--- config.mk ---
export PLATFORM = ihp-sg13g2
export DESIGN_NAME = tmp_code_acc
export DESIGN_NICKNAME = d
export VERILOG_FILES = /design/src/rtl/tmp_code_acc.sv
export SDC_FILE = /design/constraint.sdc
export NUM_CORES = 1
export LEC_CHECK = 0
export ABC_CLOCK_PERIOD_IN_PS = 2520
export BUFFER_PORTS_ARGS = -buffer_cell sg13g2_buf_4
export CELL_PAD_IN_SITES_DETAIL_PLACEMENT = 0
export CELL_PAD_IN_SITES_GLOBAL_PLACEMENT = 1
export CORE_AREA = 35 35 136 139
export DETAILED_ROUTE_END_ITERATION = 16
export DIE_AREA = 0 0 171 174
export HOLD_SLACK_MARGIN = 0.12
export PLACE_DENSITY_LB_ADDON = 0.1
export SETUP_SLACK_MARGIN = 0.5
export SLEW_MARGIN = 20
export SYNTH_ARGS = -nofsm -noshare
export SYNTH_HDL_FRONTEND = slang
export SYNTH_SLANG_ARGS = --single-unit
--- constraint.sdc ---
create_clock -name clk -period 2.52 [get_ports clk]
set_clock_uncertainty 0.1 [all_clocks]
set_input_delay 0.378 -clock clk [delete_from_list [all_inputs] [get_ports clk]]
set_output_delay 0.378 -clock clk [all_outputs]
set_load 0.02 [all_outputs]
--- src/rtl/tmp_code_acc.sv ---
// Temperature code accumulator: integrates pump source/sink events over
// averaged measurement windows and emits an offset-binary code with a valid strobe.
module tmp_code_acc #(
  parameter int CODE_W   = 12,
  parameter int WIN_LOG2 = 8,
  parameter int AVG_LOG2 = 2,
  parameter int SETTLE   = 16
) (
  input  logic              clk,
  input  logic              reset,
  input  logic              en,
  input  logic              setup_bias,
  input  logic              src_evt,
  input  logic              snk_evt,
  output logic [CODE_W-1:0] code,
  output logic              valid,
  output logic              busy,
  output logic              ovf
);

  localparam int ACC_W     = CODE_W + AVG_LOG2;
  localparam int ACC_CYC_W = WIN_LOG2 + AVG_LOG2;
  localparam int SET_W     = $clog2(SETTLE + 1);
  localparam int CNT_W     = (ACC_CYC_W > SET_W) ? ACC_CYC_W : SET_W;

  localparam logic [CNT_W-1:0] SETTLE_LAST = CNT_W'(SETTLE - 1);
  localparam logic [CNT_W-1:0] ACCUM_LAST  = CNT_W'((2 ** ACC_CYC_W) - 1);
  localparam logic [CNT_W-1:0] CNT_ONE     = CNT_W'(1);

  localparam logic signed [ACC_W-1:0] ACC_MAX = {1'b0, {(ACC_W-1){1'b1}}};
  localparam logic signed [ACC_W-1:0] ACC_MIN = {1'b1, {(ACC_W-1){1'b0}}};
  localparam logic signed [ACC_W-1:0] ACC_ONE = ACC_W'(1);

  localparam logic signed [ACC_W:0] CODE_MID = (ACC_W+1)'(2 ** (CODE_W - 1));
  localparam logic signed [ACC_W:0] CODE_TOP = (ACC_W+1)'((2 ** CODE_W) - 1);

  typedef enum logic [1:0] {
    ST_IDLE,
    ST_SETTLE,
    ST_ACCUM,
    ST_DONE
  } state_t;

  state_t                   state_reg;
  logic [CNT_W-1:0]         cnt_reg;
  logic signed [ACC_W-1:0]  acc_reg;
  logic                     ovf_reg;

  logic signed [ACC_W-1:0]  acc_next;
  logic                     ovf_next;
  logic signed [ACC_W-1:0]  avg;
  logic signed [ACC_W:0]    code_wide;
  logic [CODE_W-1:0]        code_next;
  logic                     go;

  assign go = en && !setup_bias;

  // Saturating step; simultaneous source and sink events cancel.
  always_comb begin
    acc_next = acc_reg;
    ovf_next = ovf_reg;
    if (src_evt && !snk_evt) begin
      if (acc_reg == ACC_MAX) ovf_next = 1'b1;
      else                    acc_next = acc_reg + ACC_ONE;
    end else if (snk_evt && !src_evt) begin
      if (acc_reg == ACC_MIN) ovf_next = 1'b1;
      else                    acc_next = acc_reg - ACC_ONE;
    end
  end

  // Result uses acc_next so an event in the final accumulation cycle counts.
  always_comb begin
    avg       = acc_next >>> AVG_LOG2;
    code_wide = $signed({avg[ACC_W-1], avg}) + CODE_MID;
    if (code_wide[ACC_W])           code_next = '0;
    else if (code_wide > CODE_TOP)  code_next = '1;
    else                            code_next = code_wide[CODE_W-1:0];
  end

  always_ff @(posedge clk or posedge reset) begin
    if (reset) begin
      state_reg <= ST_IDLE;
      cnt_reg   <= '0;
      acc_reg   <= '0;
      ovf_reg   <= 1'b0;
      code      <= '0;
      valid     <= 1'b0;
      busy      <= 1'b0;
      ovf       <= 1'b0;
    end else begin
      valid <= 1'b0;
      unique case (state_reg)
        ST_IDLE: begin
          cnt_reg <= '0;
          acc_reg <= '0;
          ovf_reg <= 1'b0;
          if (go) begin
            state_reg <= ST_SETTLE;
            busy      <= 1'b1;
          end
        end
        ST_SETTLE: begin
          if (!go) begin
            state_reg <= ST_IDLE;
            busy      <= 1'b0;
          end else if (cnt_reg == SETTLE_LAST) begin
            state_reg <= ST_ACCUM;
            cnt_reg   <= '0;
          end else begin
            cnt_reg <= cnt_reg + CNT_ONE;
          end
        end
        ST_ACCUM: begin
          if (!go) begin
            state_reg <= ST_IDLE;
            busy      <= 1'b0;
          end else begin
            acc_reg <= acc_next;
            ovf_reg <= ovf_next;
            if (cnt_reg == ACCUM_LAST) begin
              state_reg <= ST_DONE;
              busy      <= 1'b0;
              valid     <= 1'b1;
              code      <= code_next;
              ovf       <= ovf_next;
            end else begin
              cnt_reg <= cnt_reg + CNT_ONE;
            end
          end
        end
        ST_DONE: begin
          cnt_reg <= '0;
          acc_reg <= '0;
          ovf_reg <= 1'b0;
          if (go) begin
            state_reg <= ST_SETTLE;
            busy      <= 1'b1;
          end else begin
            state_reg <= ST_IDLE;
          end
        end
        default: begin
          state_reg <= ST_IDLE;
          busy      <= 1'b0;
        end
      endcase
    end
  end

endmodule

== Word level (Yosys, flattened, before mapping) ==
Cells that the tools add are included.
Cells by class
  add/subtract/negate cells: 4
  equality and inequality tests: 18
  reductions and logical operators: 15
  $lt $le $gt $ge: 1
  multiplexer cells: 34
Operators by type and width (number)
  two-way mux 14 bit: 5
  two-way mux 10 bit: 4
  case mux 10 bit (3 select lines): 1
  equality test 14 bit (second input constant): 2
  case mux 14 bit (2 select lines): 1
  two-way mux 12 bit: 2
  inequality test 3 bit (second input constant): 5
  adder 12 x 13 -> 14 bit (second input constant): 1
  adder 14 x 2 -> 14 bit (second input constant): 1
  > comparator 14 x 13 -> 1 bit (second input constant): 1
  subtractor 14 x 2 -> 14 bit (second input constant): 1
  two-way mux 1 bit: 13
  AND reduction 3 bit: 4
  adder 10 x 1 -> 10 bit (second input constant): 1
  equality test 10 bit (second input constant): 1
  equality test 10 x 4 -> 1 bit (second input constant): 1
  two-way mux 2 bit: 5
  inequality test 2 bit (second input constant): 5
  case mux 2 bit (4 select lines): 1
  AND reduction 5 bit: 1
  equality test 2 bit (second input constant): 2
  logical AND 1 bit: 3
  zero test 1 bit: 3
  case mux 1 bit (3 select lines): 1
  7 further kinds: 7
Storage, ports and cells
  bits of input ports: 6
  logic and storage cells: 81
  register bits after elaboration: 42

== Logic depth before layout (Yosys ltp) ==
Gate-level depths: netlist of run 1.
  depth in word-level cells: 8
  gate-level depth with buffers: 9
  depth with buffers taken out: 7

== Worst setup path after synthesis of run 1 ==
No wires, ideal clock.
  path type: input to register
  start point: input port snk_evt
  end point: register acc_reg[5]
  setup time: 0.128 ns
  stages: 7
  arrival: 1.230 ns
  path slack: 1.062 ns
  cell sequence: buf_4 > nor2b_1 > nand3_1 > a21o_1 > nor3_1 > a21oi_1 > o21ai_1
Between the ends
  cells in the longest elaborated chain, start to end: 5
  elaborated cells on any way between the ends: 7
RTL lines
  from (decl): RTL line 14  | input logic snk_evt,
  logical AND 1 bit / zero test 1 bit (equally long branches): RTL line 65, 62
  two-way mux 14 bit / logical AND 1 bit (equally long branches): RTL line 65, 62
  two-way mux 14 bit (*): RTL line 62  | if (src_evt && !snk_evt) begin
  two-way mux 14 bit (*): RTL line 114  | if (!go) begin
  case mux 14 bit (2 select lines) (*): RTL line 92  | unique case (state_reg)
  to (signal assigned): RTL line 118  | acc_reg <= acc_next;
  to (decl): RTL line 46  | logic signed [ACC_W-1:0] acc_reg;
Every way passes the cells marked *; elsewhere a longest branch is shown, timed or not. The select of a mux whose other input is x is not followed.
A chain may end at the register's enable or synchronous reset.

== Worst setup path after layout of run 1 ==
  start point: register acc_reg[0]
  end point: register code[2]
Between the ends
  cells in the longest elaborated chain, start to end: 8
  elaborated cells on any way between the ends: 12
RTL lines
  subtractor 14 x 2 -> 14 bit / equality test 14 bit (equally long branches): RTL line 67, 66
  two-way mux 14 bit: RTL line 66  | if (acc_reg == ACC_MIN) ovf_next = 1'b1;
  two-way mux 14 bit: RTL line 65  | end else if (snk_evt && !src_evt) begin
  two-way mux 14 bit (*): RTL line 62
  adder 12 x 13 -> 14 bit (*): RTL line 74  | code_wide = $signed({avg[ACC_W-1], avg}) + CODE_MID;
  > comparator 14 x 13 -> 1 bit: RTL line 76  | else if (code_wide > CODE_TOP) code_next = '1;
  two-way mux 12 bit: RTL line 76
  two-way mux 12 bit (*): RTL line 75  | if (code_wide[ACC_W]) code_next = '0;
  to (signal assigned): RTL line 124  | code <= code_next;
  to (decl): RTL line 15  | output logic [CODE_W-1:0] code,
Marks and branches as above.

==> summary.md, run 1 <==
- result of the run: finished, final reports clean
- total power: 1.28 mW
- num tapcells: 0
- insertion delay of the later-clocked pin in the worst-skew pair: 0.23 ns
- count of pins over their slew limit: 0
- clock tree sinks: 42
- total of max-cap violations: 0
- Cells after DPL: 389
- global-route wire length before repair: 17,200 um
- via total after detailed routing: 2,681
- chip width: 171 um
- Mapped Avg Cell Area: 14.5 um2
- sequential share of the synthesized area: 39.6%
- maximum net fanout on the critical path: 7
- post-synthesis net count: 364
- hold-fix buffer count after cts: 0
- sum of negative setup slack: 0 ns
- cell count of the worst reg-to-reg path: 8
- Area growth, synth to finish: 7.12%
- number of top-level pins: 21
- RePlAce Congestion: 0.494
- Max rail drop VDD: 3.42 mV
- FF+latch area: 2060 um2
- CP Class: flip-flop to flip-flop
- H-tree depth: 3
- number of antenna violations at the first check in global routing: 0
- cell taking the most area after synthesis: dfrbpq_1
- number of buffers inserted to repair setup after CTS: 0
- Synth top area share: 39.6%
- Clock power frac: 23.5%
- fraction of the cycle the final worst path needs: 71.2%
- Min Clock Period, post-route: 1.79 ns
- launch point of the worst reg-to-reg path: acc_reg[0]
- type of destination of the critical path: flip-flop
- effective utilization at floorplan: 52.5%
- relative contribution of sequential cells to total power: 71.0%
- class of the worst hold path: flip-flop to flip-flop
- Starting DRT DRC Count: 146
- number of port buffers: 20
- overall track demand over capacity in global routing: 4.88%
- drt total wl: 10,700 um
- number of iterations in the first detailed-routing pass: 4
- logic gate share of total power: 5.5%
- Synth area leaders: dfrbpq_1 (40%), o21ai_1 (7.7%), a21oi_1 (7.3%), nand2_1 (5.7%), nor2_1 (3.3%)
- Critical Path AT: 1.80 ns
- final setup violating endpoints: 0
- worst hold path stage count: 2
- number of inserted diodes: 0
- largest net degree at the start of global routing: 9
- # fillers: 577
- number of max-fanout violations in the final report: 0
- primary flip-flop cell chosen by synthesis mapping: dfrbpq_1
- Antenna Nets Post-Route: 0
- hold wc startpoint: ovf_reg
- global-route congestion overflow total: 0
- delay of the slowest cell on the worst path: 0.28 ns
- Residual DRC: 0
- maximum clock insertion buffer count: 2
- pwr dens: 230 nW/um2
- standard cell with the maximum stage delay on the critical path: nor4_1
- routed length per placed instance: 26.4 um
- Worst Path Required: 2.52 ns
- via count of the first global-routing pass: 2,777
- Final nets: 406
- Die Span Y: 174 um
- reg2reg end: code[2]
- TritonCTS clock tree: built
- register clock-pin slew on the reported worst setup and hold paths: 0.05 ns
- number of buffers created by CTS: 9
- setup slack of the most critical reg-to-reg path: 0.73 ns
- leakage power summed over all cells: 293 nW
- count of state elements after synthesis: 42
- clock root buffer master: buf_4
- dominant cell by count in the synthesized netlist: o21ai_1
- setup repair after global routing missed its margin: false
- cells resized by post-CTS repair: 0
- critical path startpoint category: flip-flop
- Core ar.: 9910 um2
- timing-limited maximum frequency: 557 MHz
- final hold vios: 0
- Cell Chain, Critical Path: buf_1 > nand4_1 > buf_1 > nor4_1 > nand2_1 > nand3_1 > a21oi_1 > a21oi_1
- switch share: 16.8%
- Synthesis Warnings: 1
- Buf/Inv on CP: 2
- synth unique cells: 38
- cell-internal power: 1.07 mW
- fraction of final layout cells with drive strength greater than 1: 10.6%
- Post-synth top cells: o21ai_1 (44), a21oi_1 (42), dfrbpq_1 (42)
- delay-heaviest family, CP: simple AND/OR/NAND/NOR gates
- footprint of the multi-input gates: 2730 um2
- worst setup path startpoint: acc_reg[0]
- flip-flop count of the largest register, all copies and words added: 14
- final non-filler cell total: 404
- FP Rows: 26
- measured slew at the worst slew-check pin: 0.315 ns
- via density per instance: 6.64
- gate count of the mapped netlist: 358
- half-perimeter wire length after placement: 8480 um
- Worst Hold End: ovf_reg
- die area: 29,800 um2
- worst slew slack as a fraction of its limit: 87.4%
- net switching power of the design: 215 uW
- synthesized cell area: 5200 um2
## layout make-up
cell class                 instances  area share (%)
inverter                          15            1.56
sequential                        42            36.9
clock inverter                     6           0.586
multi-input combinational        279            49.1
timing repair buffer              53            9.51
clock buffer                       9            2.35
## worst register-to-register path, stage by stage (launching register included)
cell and delay [ns]:
dfrbpq_1 0.25, buf_1 0.16, nand4_1 0.17, buf_1 0.18, nor4_1 0.28, nand2_1 0.24
nand3_1 0.12, a21oi_1 0.08, a21oi_1 0.09
## cells in the final DEF (no fill, tap or decap), types with 2 or more instances in the layout
cell type,n
nor4_1,7
a22oi_1,5
or2_1,2
a221oi_1,5
nor2_1,24
mux2_1,2
buf_4,29
nor2b_1,11
nand3b_1,4
nor4_2,4
nand2_1,41
o21ai_1,44
nand2b_2,2
and3_1,3
nand3_1,18
a21o_1,5
nand4_1,8
xor2_1,7
nor3_1,9
nor2b_2,3
nand2b_1,8
or3_1,2
and2_1,8
dfrbpq_1,42
and4_1,2
a21oi_1,42
or4_1,2
inv_1,20
buf_1,33
xnor2_1,7
## routing by layer
layer | up-vias | global-route usage (%) | wire [um]
Metal5 | - | 0 | 0
Metal3 | 61 | 8.71 | 5130
Metal1 | 1380 | - | -
Metal2 | 1240 | 11.0 | 5240
Metal4 | 0 | 0 | 288
## worst max-delay path by stage
stage	endpoint	slack [ns]	depth (start not counted)
2_1_floorplan	acc_reg[5]	1.06	7
6_report	code[2]	0.73	8
3_3_place_gp	code[2]	0.71	8
4_1_cts	code[2]	0.72	8
3_5_place_dp	code[11]	0.72	7
5_1_grt	code[2]	0.51	8
## power by group through the flow
stage,logic [mW],registers [mW],clock network (mW)
6_report,0.0705,0.910,0.302
5_1_grt,0.0781,0.911,0.337
4_1_cts,0.0706,0.910,0.306
3_5_place_dp,0.0702,0.922,0
3_3_place_gp,0.0697,0.922,0
2_1_floorplan,0.0437,0.922,0
## metrics by stage
step	utilization, %	setup WS (ns)	hold slack, ns	area, um2
CTS	56.2	0.721	0.194	5570
floorplan	-	1.06	0.163	5200
detailed placement	54.6	0.718	0.182	5410
global route	56.2	0.505	0.215	5570
global placement	54.6	0.713	0.177	5410
finish	56.2	0.725	0.191	5570
## cell families (layout without fill, tap and decap cells)
group / Yosys count / after routing / synth area share (%)
and+or+nand+nor: 162 / 162 / 29.3
AOI/OAI and AO/OA: 101 / 101 / 18.7
DFF: 42 / 42 / 39.6
buffers and inverters: 37 / 83 / 7.89
xor gates and xnor gates: 14 / 14 / 3.91
muxes: 2 / 2 / 0.698
(Power assumes the default switching activity.)
==> run 2, diff against run 1 <==
--- a/config.mk
+++ b/config.mk
@@ -5,13 +5,13 @@
 export SDC_FILE = /design/constraint.sdc
 export NUM_CORES = 1
 export LEC_CHECK = 0
-export ABC_CLOCK_PERIOD_IN_PS = 2520
+export ABC_CLOCK_PERIOD_IN_PS = 1540
 export BUFFER_PORTS_ARGS = -buffer_cell sg13g2_buf_4
 export CELL_PAD_IN_SITES_DETAIL_PLACEMENT = 0
 export CELL_PAD_IN_SITES_GLOBAL_PLACEMENT = 1
-export CORE_AREA = 35 35 136 139
+export CORE_AREA = 35 35 145 148
 export DETAILED_ROUTE_END_ITERATION = 16
-export DIE_AREA = 0 0 171 174
+export DIE_AREA = 0 0 180 183
 export HOLD_SLACK_MARGIN = 0.12
 export PLACE_DENSITY_LB_ADDON = 0.1
 export SETUP_SLACK_MARGIN = 0.5
==> constraint.sdc (replaced) <==
create_clock -name clk -period 1.54 [get_ports clk]
set_clock_uncertainty 0.1 [all_clocks]
set_input_delay 0.231 -clock clk [delete_from_list [all_inputs] [get_ports clk]]
set_output_delay 0.231 -clock clk [all_outputs]
set_load 0.02 [all_outputs]
==> run 2 against run 1 <==
Compared with the run above: die area up 11%; worst hold slack worse by 0.033 ns; first-iteration DRC count up 4.8%; combinational power up 93%; worst setup slack worse by 0.59 ns; fmax up 28%; count of clock-buffer cells in the layout up 1; final cell count up 22%; sequential power up 64%; critical endpoint is now acc_reg[12].
==> summary.md, run 2 (synthesized netlist as in run 1, its figures left out) <==
- largest net degree at the start of global routing: 9
- setup slack of the most critical reg-to-reg path: 0.13 ns
- maximum clock insertion buffer count: 2
- Worst Path Required: 1.55 ns
- routed length per placed instance: 26.0 um
- number of max-fanout violations in the final report: 0
- setup repair after global routing missed its margin: true
- register clock-pin slew on the reported worst setup and hold paths: 0.05 ns
- fraction of the cycle the final worst path needs: 91.3%
- pwr dens: 317 nW/um2
- timing-limited maximum frequency: 711 MHz
- maximum net fanout on the critical path: 7
- Residual DRC: 0
- leakage power summed over all cells: 370 nW
- RePlAce Congestion: 0.493
- Cells after DPL: 414
- FP Rows: 29
- type of destination of the critical path: flip-flop
- number of inserted diodes: 0
- final non-filler cell total: 492
- Antenna Nets Post-Route: 0
- sum of negative setup slack: 0 ns
- Starting DRT DRC Count: 153
- number of iterations in the first detailed-routing pass: 4
- via density per instance: 6.29
- global-route wire length before repair: 19,600 um
- Critical Path AT: 1.42 ns
- fraction of final layout cells with drive strength greater than 1: 29.5%
- insertion delay of the later-clocked pin in the worst-skew pair: 0.25 ns
- final setup violating endpoints: 0
- number of port buffers: 20
- critical path startpoint category: flip-flop
- num tapcells: 0
- global-route congestion overflow total: 0
- most common cell after layout, fill and taps aside: buf_1
- via total after detailed routing: 3,097
- final hold vios: 0
- worst slew slack as a fraction of its limit: 88.8%
- drt total wl: 12,800 um
- worst-case setup margin in the final layout: 0.134 ns
- overall track demand over capacity in global routing: 5.11%
- Area growth, synth to finish: 29.9%
- clock root buffer master: buf_4
- dpl ws: 0.0820 ns
- cell count of the worst reg-to-reg path: 8
- Design Area, Final: 6750 um2
- result of the run: finished, final reports clean
- TritonCTS clock tree: built
- commonest cells after routing, fill and taps aside: buf_1 (82), o21ai_1 (44), buf_4 (37)
- die area: 32,900 um2
- Core ar.: 12,000 um2
- Min Clock Period, post-route: 1.41 ns
- half-perimeter wire length after placement: 9040 um
- total of max-cap violations: 0
- via count of the first global-routing pass: 3,015
- number of top-level pins: 21
- flip-flop count of the largest register, all copies and words added: 14
- # fillers: 696
- H-tree depth: 3
- number of buffers created by CTS: 9
- class of the worst hold path: primary input to asynchronous set/reset pin
- measured slew at the worst slew-check pin: 0.281 ns
- number of antenna violations at the first check in global routing: 0
- chip width: 180 um
- count of pins over their slew limit: 0
- CP Class: flip-flop to flip-flop
- Max rail drop VDD: 5.22 mV
- Final nets: 493
- Die Span Y: 183 um
- Post-DP Area: 5680 um2
- clock tree sinks: 42
- post-layout util: 56.0%
- effective utilization at floorplan: 43.2%
run 2: repair_timing:
action / CTS / global route
cloned: 0 / 0
gates resized for setup: 55 / 28
hold buffers: 0 / 0
endpoints found under the setup margin: 42 / 42
setup buffers: 45 / 17
pin swaps: 38 / 31
run 2: path summary, 6_finish.rpt:
kind	end	start
worst max-delay path	acc_reg[12]	acc_reg[0]
worst min-delay path	code[2]	reset
worst max register to register	acc_reg[12]	acc_reg[0]
worst min register to register	code[5]	code[5]
max in group asynchronous	acc_reg[2]	reset
min in group clk	busy	setup_bias
run 2: layout make-up:
type | instances | area (um2) | area share [%]
clock buffers | 10 | 138 | 2.04
clock inverters | 6 | 32.7 | 0.484
inverters | 15 | 96.2 | 1.42
multi-input cells | 279 | 2970 | 44.0
flip-flops and latches | 42 | 2090 | 30.9
repair buffers | 140 | 1430 | 21.1
run 2: per-layer routing:
layer	up-vias	global-route usage (%)	wire length (um)
Metal5	-	0	0
Metal4	0	0.119	567
Metal3	101	8.44	5860
Metal2	1436	12.3	6360
Metal1	1560	-	-
run 2: critical path: stages, from the launching register on:
cell and delay (ns):
dfrbpq_2 0.20, or4_1 0.20, buf_4 0.10, nor4_2 0.20, buf_2 0.14, nand3_1 0.07
and3_1 0.11, or3_1 0.13, o21ai_1 0.04
run 2: power by group:
part | internal (mW) | switching (mW) | total (mW)
combinational | 0.0544 | 0.0820 | 0.136
sequential | 1.48 | 0.0117 | 1.49
clock | 0.234 | 0.280 | 0.514
run 2: through the flow:
stage	hold slack [ns]	power, mW
finish	0.159	2.14
global route	0.146	2.21
CTS	0.143	2.15
detailed placement	0.180	1.64
global placement	0.180	1.64
floorplan	0.163	1.59
==> run 3, diff against run 2 <==
--- a/config.mk
+++ b/config.mk
@@ -6,12 +6,12 @@
 export NUM_CORES = 1
 export LEC_CHECK = 0
 export ABC_CLOCK_PERIOD_IN_PS = 1540
-export BUFFER_PORTS_ARGS = -buffer_cell sg13g2_buf_4
 export CELL_PAD_IN_SITES_DETAIL_PLACEMENT = 0
 export CELL_PAD_IN_SITES_GLOBAL_PLACEMENT = 1
-export CORE_AREA = 35 35 145 148
+export CORE_AREA = 35 35 144 147
 export DETAILED_ROUTE_END_ITERATION = 16
-export DIE_AREA = 0 0 180 183
+export DIE_AREA = 0 0 179 182
+export DONT_BUFFER_PORTS = 1
 export HOLD_SLACK_MARGIN = 0.12
 export PLACE_DENSITY_LB_ADDON = 0.1
 export SETUP_SLACK_MARGIN = 0.5
==> run 3 against run 2 <==
Compared with the run above: non-clock buffer count shrank 17; design area shrank 2.1%; utilization grew 1.3 points; worst setup slack gained 0.023 ns; total power shrank 0.36%; sequential share of layout area grew 0.72 points; final cell count shrank 3.5%; die area shrank 1.1%; worst hold slack lost 0.015 ns; critical path type unchanged; critical endpoint unchanged; largest cell class unchanged; highest routed layer unchanged.
==> summary.md, run 3 (synthesized netlist as in run 1, its figures left out) <==
- result of the run: finished, final reports clean
- via count of the first global-routing pass: 2,898
- total power: 2.14 mW
- Metal4 usage in global routing: 0%
- final setup violating endpoints: 0
- setup repair after global routing missed its margin: true
- maximum clock insertion buffer count: 2
- count of pins over their slew limit: 0
- setup slack of the most critical reg-to-reg path: 0.16 ns
- sum of negative setup slack: 0 ns
- largest net degree at the start of global routing: 22
- drt total wl: 13,100 um
- timing-limited maximum frequency: 723 MHz
- Starting DRT DRC Count: 176
- Die Span Y: 182 um
- fraction of the cycle the final worst path needs: 89.8%
- overall track demand over capacity in global routing: 5.18%
- Metal2 track demand over resource in global routing: 12.5%
- launch point of the worst reg-to-reg path: acc_reg[2]
- worst hold path stage count: 3
- global-route wire length before repair: 19,300 um
- post-layout util: 57.3%
- fraction of final layout cells with drive strength greater than 1: 31.2%
- delay of the slowest cell on the worst path: 0.22 ns
- class of the worst hold path: primary input to flip-flop
- FP Rows: 28
- Area growth, synth to finish: 27.1%
- final hold vios: 0
- effective utilization at floorplan: 45.1%
- half-perimeter wire length after placement: 9160 um
- worst hold slack: 0.143 ns
- most common cell after layout, fill and taps aside: buf_1
- worst slew slack as a fraction of its limit: 89.0%
- reg2reg end: acc_reg[12]
- number of port buffers: 0
- measured slew at the worst slew-check pin: 0.276 ns
- footprint of the multi-input gates: 3050 um2
- RePlAce Congestion: 0.482
- Most Used Layer, Global Route: Metal2
- number of iterations in the first detailed-routing pass: 4
- global-route congestion overflow total: 0
- critical path startpoint category: flip-flop
- Metal3 capacity usage during global routing: 8.55%
- H-tree depth: 3
- insertion delay of the later-clocked pin in the worst-skew pair: 0.23 ns
- commonest cells after routing, fill and taps aside: buf_1 (76), o21ai_1 (44), nand2_1 (31)
- Residual DRC: 0
- routed length per placed instance: 27.5 um
- number of buffers created by CTS: 9
- Max rail drop VDD: 4.01 mV
- via density per instance: 6.49
- num tapcells: 0
- # fillers: 642
- maximum net fanout on the critical path: 7
- number of inserted diodes: 0
- via total after detailed routing: 3,085
- standard cell with the maximum stage delay on the critical path: or4_1
- number of top-level pins: 21
- cell count of the worst reg-to-reg path: 8
- FF+latch area: 2090 um2
- clock tree sinks: 42
- Min Clock Period, post-route: 1.38 ns
- Cells after DPL: 390
- leakage power summed over all cells: 346 nW
- die area: 32,600 um2
- register clock-pin slew on the reported worst setup and hold paths: 0.05 ns
- Cell Chain, Critical Path: or4_1 > buf_8 > nor4_2 > buf_1 > nand3_1 > and3_1 > or3_1 > o21ai_1
- CP Class: flip-flop to flip-flop
- Final nets: 476
- pwr dens: 323 nW/um2
- final non-filler cell total: 475
- Antenna Nets Post-Route: 0
- clock root buffer master: buf_4
- chip width: 179 um
- hold wc startpoint: snk_evt
- number of max-fanout violations in the final report: 0
- Worst Hold End: code[3]
- Critical Path AT: 1.39 ns
- Core ar.: 11,500 um2
- total of max-cap violations: 0
- number of antenna violations at the first check in global routing: 0
- Worst Path Required: 1.54 ns
- TritonCTS clock tree: built
- type of destination of the critical path: flip-flop
- flip-flop count of the largest register, all copies and words added: 14
-- run 3: cell count changes in the layout (fill, tap and decap cells not counted), sizes merged --
cell         before  now
buf             150  130
dlygate4sd3       0    3
-- run 3: worst max path at each step --
stage	end	slack, ns	from
after floorplan	acc_reg[11]	0.21	acc_reg[7]
after global placement	code[4]	0.03	acc_reg[7]
after detailed placement	code[4]	0.03	acc_reg[1]
after CTS	code[11]	0.19	acc_reg[5]
after global routing	acc_reg[6]	0.08	acc_reg[2]
final	acc_reg[12]	0.16	acc_reg[2]
-- run 3: layer usage --
| layer | share of wire, % | up-vias | wire, um |
|---|---|---|---|
| Metal1 | - | 1519 | - |
| Metal2 | 52 | 1442 | 6750 |
| Metal3 | 43 | 124 | 5680 |
| Metal4 | 4.9 | 0 | 644 |
| Metal5 | 0 | - | 0 |
-- run 3: worst max-delay path: cells and delay by family, from the launching register on --
kind                   cells  cell delay [ns]
AO/OA/AOI/OAI              1             0.03
buffers and inverters      2             0.24
flip-flops                 1             0.20
AND/OR/NAND/NOR            5             0.69
-- run 3: timing repair --
action / CTS / global route
hold buffers: 2 / 1
setup buffers: 48 / 18
endpoints found under the hold margin: 3 / 2
endpoints found under the setup margin: 42 / 42
resized for setup: 68 / 45
pin swaps: 29 / 32
-- run 3: power breakdown --
group	internal [mW]	switching, mW	total, mW
Sequential	1.48	0.00933	1.49
Clock	0.234	0.278	0.513
Combinational	0.0513	0.0808	0.132
Total	1.77	0.369	2.14
-- run 3: layout make-up --
| cell class | instances | share of cell area (%) |
|---|---|---|
| Timing Repair Buffer | 123 | 18.2 |
| Multi-Input combinational cell | 279 | 46.1 |
| Clock buffer | 10 | 2.09 |
| Inverter | 15 | 1.45 |
| Clock inverter | 6 | 0.494 |
| Sequential cell | 42 | 31.6 |
-- run 3: metrics by stage --
step                setup WS, ns  cell area [um2]
finish                     0.157             6610
CTS                        0.189             6230
global placement          0.0321             5360
global route              0.0837             6610
detailed placement        0.0285             5360
floorplan                  0.211             5360
